==> config.mk <==
export PLATFORM = asap7
export DESIGN_NAME = clk_div_monitor
export DESIGN_NICKNAME = d
export VERILOG_FILES = /design/src/rtl/clk_div_monitor.sv
export SDC_FILE = /design/constraint.sdc
export NUM_CORES = 1
export LEC_CHECK = 0
export CORE_ASPECT_RATIO = 1.75
export CORE_UTILIZATION = 45
export CORNER = TC
export CTS_CLUSTER_SIZE = 40
export DETAILED_ROUTE_END_ITERATION = 8
export DONT_BUFFER_PORTS = 1
export GPL_TIMING_DRIVEN = 0
export HOLD_SLACK_MARGIN = 10.0
export PLACE_DENSITY = 0.59
export RECOVER_POWER = 25
export SYNTH_ARGS = -nofsm -noshare
export SYNTH_HDL_FRONTEND = slang
export SYNTH_SLANG_ARGS = --single-unit
==> constraint.sdc <==
# times in ps, capacitances in fF
create_clock -name clk -period 700 [get_ports clk]
set_input_delay 175 -clock clk [delete_from_list [all_inputs] [get_ports clk]]
set_output_delay 175 -clock clk [all_outputs]
set_load 2 [all_outputs]
==> src/rtl/clk_div_monitor.sv <==
// clk_div_monitor: measures high/low phase lengths of a clk-synchronous divided clock and reports lock/error status
//
// Optional build macro: CLK_MON_DUTY_EN
//   defined   - a period matches only if high == EXP_HIGH and low == EXP_LOW (duty cycle checked)
//   undefined - a period matches if high + low == EXP_HIGH + EXP_LOW (period only)
//
// Ports:
//   clk        system clock; div_in is synchronous to it
//   rst_n      asynchronous active-low reset
//   div_in     divided clock under test
//   clr_err    synchronous clear of err_sticky (an error in the same cycle wins)
//   high_len   last measured high-phase length in clk cycles
//   low_len    last measured low-phase length in clk cycles
//   meas_valid one-cycle pulse when a full period has been measured
//   locked     LOCK_PERIODS consecutive matching periods seen
//   err        one-cycle pulse on a mismatch or timeout
//   err_sticky latched error flag
module clk_div_monitor #(
    parameter int CNT_W        = 8,
    parameter int EXP_HIGH     = 4,
    parameter int EXP_LOW      = 4,
    parameter int LOCK_PERIODS = 2
) (
    input  logic             clk,
    input  logic             rst_n,
    input  logic             div_in,
    input  logic             clr_err,
    output logic [CNT_W-1:0] high_len,
    output logic [CNT_W-1:0] low_len,
    output logic             meas_valid,
    output logic             locked,
    output logic             err,
    output logic             err_sticky
);
    typedef enum logic [1:0] {IDLE, MEAS_HIGH, MEAS_LOW} state_t;
    localparam logic [CNT_W-1:0] CNT_MAX = '1;
    localparam logic [3:0] LOCK_N = 4'(LOCK_PERIODS);
    state_t           state;
    logic             prev;
    logic [CNT_W-1:0] cnt;
    logic [3:0]       match_cnt;
    logic             rise, fall, timeout, eval, match, bad;
    assign rise = div_in & ~prev;
    assign fall = ~div_in & prev;
    // A saturated counter while measuring means the divider has stopped toggling.
    assign timeout = (state != IDLE) && (cnt == CNT_MAX);
    assign eval = (state == MEAS_LOW) && rise && !timeout;
`ifdef CLK_MON_DUTY_EN
    assign match = (high_len == CNT_W'(EXP_HIGH)) && (cnt == CNT_W'(EXP_LOW));
`else
    // One extra bit so the sum of two saturated lengths cannot wrap.
    logic [CNT_W:0] sum;
    assign sum = {1'b0, high_len} + {1'b0, cnt};
    assign match = sum == (CNT_W+1)'(EXP_HIGH + EXP_LOW);
`endif
    assign bad = timeout || (eval && !match);
    always_ff @(posedge clk or negedge rst_n) begin
        if (!rst_n) begin
            prev       <= 1'b0;
            state      <= IDLE;
            cnt        <= '0;
            match_cnt  <= '0;
            high_len   <= '0;
            low_len    <= '0;
            meas_valid <= 1'b0;
            locked     <= 1'b0;
            err        <= 1'b0;
            err_sticky <= 1'b0;
        end else begin
            prev       <= div_in;
            cnt        <= (rise || fall) ? CNT_W'(1) : (cnt == CNT_MAX) ? cnt : cnt + 1'b1;
            meas_valid <= eval;
            err        <= bad;
            err_sticky <= bad | (err_sticky & ~clr_err);
            // Lock follows the match count one cycle later, so it lags meas_valid/err.
            locked     <= match_cnt == LOCK_N;
            if (bad)
                match_cnt <= '0;
            else if (eval && match_cnt != LOCK_N)
                match_cnt <= match_cnt + 1'b1;
            if (timeout)
                state <= IDLE;
            else
                case (state)
                    IDLE: if (rise) state <= MEAS_HIGH;
                    MEAS_HIGH: if (fall) begin
                        high_len <= cnt;
                        state    <= MEAS_LOW;
                    end
                    MEAS_LOW: if (rise) begin
                        low_len <= cnt;
                        state   <= MEAS_HIGH;
                    end
                    default: state <= IDLE;
                endcase
        end
    end
endmodule

Word-level counts from Yosys, hierarchy flattened
Cells that the tools add are included.
Widths: inputs -> output; s select.
{ "word_totals": {"input_bits": 4, "out_inout_bits": 20, "register_bits": 35, "mem_bits_ro": 0, "latch_bits": 0, "ramBits": 0, "memories": 0} }
{ "op_classes": {"eq_ne": 9, "n_mux": 8, "div": 0, "bitwise_logic": 8, "multipliers": 0, "shifts": 0, "order_cmp": 0, "n_reduce_logical": 16, "n_addsub": 3} }
{ "op_table": {"columns": ["op", "n"], "rows": [
  ["$mux 8", 2],
  ["$add 8x8->9", 1],
  ["$eq 9x4->1 const B", 1],
  ["$add 8x1->8 const B", 1],
  ["$eq 8x8->1 const B", 1],
  ["$mux 4", 2],
  ["$mux 2", 3],
  ["$reduce_and 3->1", 2],
  ["$logic_and 1x1->1", 5],
  ["$add 4x1->4 const B", 1],
  ["$eq 4x2->1 const B", 1],
  ["$ne 4x2->1 const B", 1],
  ["$not 1->1", 4],
  ["$pmux 2 s2", 1],
  ["$reduce_bool 2->1", 2],
  ["$and 1x1->1", 3],
  ["$ne 3x1->1 const B", 1],
  ["$ne 3x3->1 const B", 1],
  ["$eq 2x1->1 const B", 1],
  ["$eq 2x2->1 const B", 1],
  ["$logic_not 1->1", 2],
  ["$logic_not 2->1", 1],
  ["$logic_or 1x1->1", 2],
  ["$ne 2x2->1 const B", 1],
  ["3 further kinds", 3]
]} }

Logic depth before layout (Yosys ltp)
{ "logic_depth": {"depth_word": 7, "ltp_mapped": 9, "ltp_nobuf": 6} }

Worst setup path after synthesis
No wires, ideal clock.
{ "synth_path": {"path_kind": "in2reg", "from": "in div_in", "to": "reg match_cnt[3]", "arrival_time_ps": 337.7, "n_path_buf": 0, "setup_ps": 20.7, "path_slack_ps": 341.6, "cell_stages": 6, "t_required_ps": 679.3, "path_cell_list": "NAND2x1 -> OR3x1 -> OR4x2 -> OR2x2 -> XOR2x1 -> AND3x1"} }
{ "synth_between": {"elab_chain_cells": 6, "word_cells_on_any_way": 8} }
{ "synth_lines": {"columns": ["item", "line_no", "source"], "rows": [
  ["start, declared", "26", "input logic div_in,"],
  ["$and 1x1->1 *", "43", "assign rise = div_in & ~prev;"],
  ["$logic_and 1x1->1 * (2 in series)", "47", "assign eval = (state == MEAS_LOW) && rise && !timeout;"],
  ["$logic_and 1x1->1", "56", "assign bad = timeout || (eval && !match);"],
  ["$logic_or 1x1->1", "56", null],
  ["$mux 4 / $reduce_bool 2->1 (equally long branches)", null, null],
  ["end signal, assigned", "80", "match_cnt <= match_cnt + 1'b1;"],
  ["end, declared", "41", "logic [3:0] match_cnt;"]
]} }
Mark *: on every way between the ends. The rest lies on a longest branch, timed or not.
A chain may end at the register's enable or synchronous reset.

Worst setup path in the final report
{ "layout_path": {"from": "reg high_len[5]", "to": "out high_len[5]"} }
{ "layout_rtl": {"columns": ["item", "line_no", "source"], "rows": [
  ["start, declared", "28", "output logic [CNT_W-1:0] high_len,"],
  ["start signal, assigned", "87", "high_len <= cnt;"]
]} }
No word-level cell between the ends.

==> results.yml <==
sta:
  setup_violations: 0
  hold_slack_ps: 64.8
  slew_headroom_pct: 81.4
  rsz0062_at_grt: "false"
  finalSetupTns_ps: 0
  period_needed_ps: 346
  hold_viol: 0
  max_freq_mhz: 2890
  skew_ps: 5.08
  fin_crit_sh_pct: 49.4
  worst_pin_slew_ps: 59.6
  slew_viol_final: 0
pwr:
  leakage_nw: 24.8
  power_density_nw_per_um2: 6330
  ir_worst_vdd_v: 0.00130
detailed_routing:
  routed_wl_microns: 517
  wire_per_inst_microns: 1.59
  route.m3.wl_microns: 300
  drc: 0
  wl_m4_microns: 21
  drtIter0Drc: 20
  vias_per_cell: 5.70
  num_vias: 1852
  first_pass_iters: 2
  m2Wirelength_microns: 176
  ant_nets: 0
global_routing:
  grt_max_degree: 36
  grt_pass1_vias: 1804
  overflow: 0
  track_usage_pct: 6.53
  grt_pass1_wl_microns: 846
critical_path:
  r2r_start: "cnt[3]$_DFFE_PN0P_"
  endpoint_kind: "output port"
  cp_data_arrival_time_ps: 171
  critPathTopFamily: "flip-flops"
  worstRegToRegCells: 9
  worst-endpoint-required_ps: 525
  critical-path-max-stage-delay_ps: 85
  reg2reg_setup_slack_ps: 388
  startpoint_type: "register"
  crit_chain: "INVx1"
  criticalPathCategory: "register to output port"
  critPathMaxFanout: 6
  cp_slowest_cell: "DFFASRHQNx1"
  worstReg2RegEnd: "high_len[6]$_DFFE_PN0P_"
  crit_buf_inv: 1
placement:
  dp.cells: 317
  place.port_buffers: 0
  place_area_sq_um: 33.9
  post-dp-hpwl_microns: 393
  gp_congestion: 0.502
logic_synthesis:
  synth_cell_type_count: 36
  synthArstFlopShare_pct: 100
  synth_warnings: 1
  ys.flop_type: "DFFASRHQNx1"
  ys_ff_latch: 35
  yosysSeqAreaShare_pct: 44.1
  synth_area_sq_um: 30.1
  syn-instance-count: 205
  syn_area_per_cell_sq_um: 0.147
clock_tree:
  cts_max_path_buffers: 2
  clock-sinks: 35
  postCtsSetupBuffers: 0
  clockRootBuffer: "BUFx2"
  cts_max_level: 2
  cts_made_buffers: 5
  cts_resized: 0
  cts_tree: "built"
  clkLatencyLatePin_ps: 53
  path_clk_slew_ps: 32
  holdBufCountCts: 0
hold_path:
  hp-class: "register to register"
  hp-start: "cnt[7]$_DFFE_PN0P_"
  holdPathEnd: "cnt[7]$_DFFE_PN0P_"
  min_delay_path_depth: 1
floorplan:
  io_pins: 24
  dieArea_sq_um: 105
  die_h_microns: 12.8
  num_rows: 39
  fp.dieW_microns: 8.18
  start_util_pct: 46.8
  core_sq_um: 64.3
final_layout:
  n_fill_cell: 371
  antenna_cells: 0
  drive_gt1_share_pct: 33.2
  fin_area_sq_um: 34.6
  areaGrowthSynthToFinish_pct: 15.1
  fin_cells: 325
  nNetsFinal: 250
run_status:
  status: "finished, final reports clean"
job:
  max-cap-violations: 0
worst reg2reg max path: stages, from the launching register on:
cell	delay, ps
DFFASRHQNx1	65
BUFx6f	27
OR5x1	51
BUFx6f	24
NOR2x2	16
BUFx6f	24
NOR2x2	24
BUFx6f	28
NAND2x1	14
OA21x2	22
routing by layer:
| layer | track usage [%] | vias to the layer above | share of wire [%] |
|---|---|---|---|
| M7 | 0 | - | 0 |
| M6 | 0 | 0 | 0 |
| M5 | 2.51 | 0 | 3.5 |
| M4 | 1.94 | 24 | 4.1 |
| M3 | 15.5 | 47 | 58 |
| M2 | 11.5 | 1060 | 34 |
| M1 | - | 721 | - |
area by class of cell:
cell class              instances  area (sq um)  area share (%)
clock buffers                   8         0.787            2.27
tie cells                      35          1.53            4.42
multi-input cells             129          14.1            40.6
inverters                      29          1.30            3.75
flip-flops and latches         35          13.3            38.3
plain buffers                  11          1.41            4.08
well taps                      78          2.27            6.57
Yosys cell counts (all sizes together) (5+ instances only):
library cell | number | area (sq um)
XNOR2 | 6 | 0.977
OA211 | 7 | 0.816
NAND2 | 20 | 1.81
INV | 29 | 1.30
OR2 | 11 | 1.05
DFFASRHQN | 35 | 13.3
OR3 | 9 | 0.802
AO21 | 7 | 0.612
BUF | 11 | 1.41
NOR2 | 5 | 0.554
AND4 | 6 | 0.612
OA21 | 21 | 2.14
power by group:
group | switching (mW) | internal, mW
clock | 0.0192 | 0.0181
combinational | 0.0488 | 0.0476
sequential | 0.0142 | 0.0713
sequential cells by signal (all words and copies together) (netlist names):
| name | flops |
|---|---|
| prev | 1 |
| high_len | 8 |
| meas_valid | 1 |
| err | 1 |
| match_cnt | 4 |
| low_len | 8 |
| locked | 1 |
| cnt | 8 |
| err_sticky | 1 |
| state | 2 |
cells by family after synthesis:
logic type / count (synthesis) / synth area share, %
compound gates: 50 / 18.5
xor+xnor: 10 / 5.43
buf+inv: 40 / 9.01
fa+ha+maj: 4 / 1.74
other cells: 1 / 0.145
simple gates: 65 / 21.1
flops: 35 / 44.1
worst max path at each step:
stage / depth (start not counted) / slack, ps / from / end
after floorplan: 6 / 342 / div_in / match_cnt[3]$_DFFE_PN0P_
after detailed placement: 6 / 334 / div_in / match_cnt[3]$_DFFE_PN0P_
final: 1 / 354 / high_len[5]$_DFFE_PN0P_ / high_len[5]
after global placement: 6 / 334 / div_in / match_cnt[3]$_DFFE_PN0P_
after global routing: 1 / 343 / high_len[5]$_DFFE_PN0P_ / high_len[5]
after CTS: 1 / 350 / high_len[2]$_DFFE_PN0P_ / high_len[2]
through the flow:
step	setup WS [ps]	util [%]	power, mW
6_report	354	53.9	0.219
5_1_grt	343	53.9	0.229
4_1_cts	350	53.9	0.222
3_5_place_dp	334	52.7	0.185
3_3_place_gp	334	52.7	0.184
2_1_floorplan	342	-	0.176
cell usage in the layout, fill, tap and decap left out, types with 7 or more instances in the layout:
master / n
AO21x1: 7
BUFx2: 7
BUFx6f: 8
DFFASRHQNx1: 35
INVx1: 28
NAND2x1: 19
OA211x2: 7
OA21x2: 21
OR2x2: 10
OR3x1: 8
TIEHIx1: 35
Note: power is estimated with default switching activity, not from simulation.
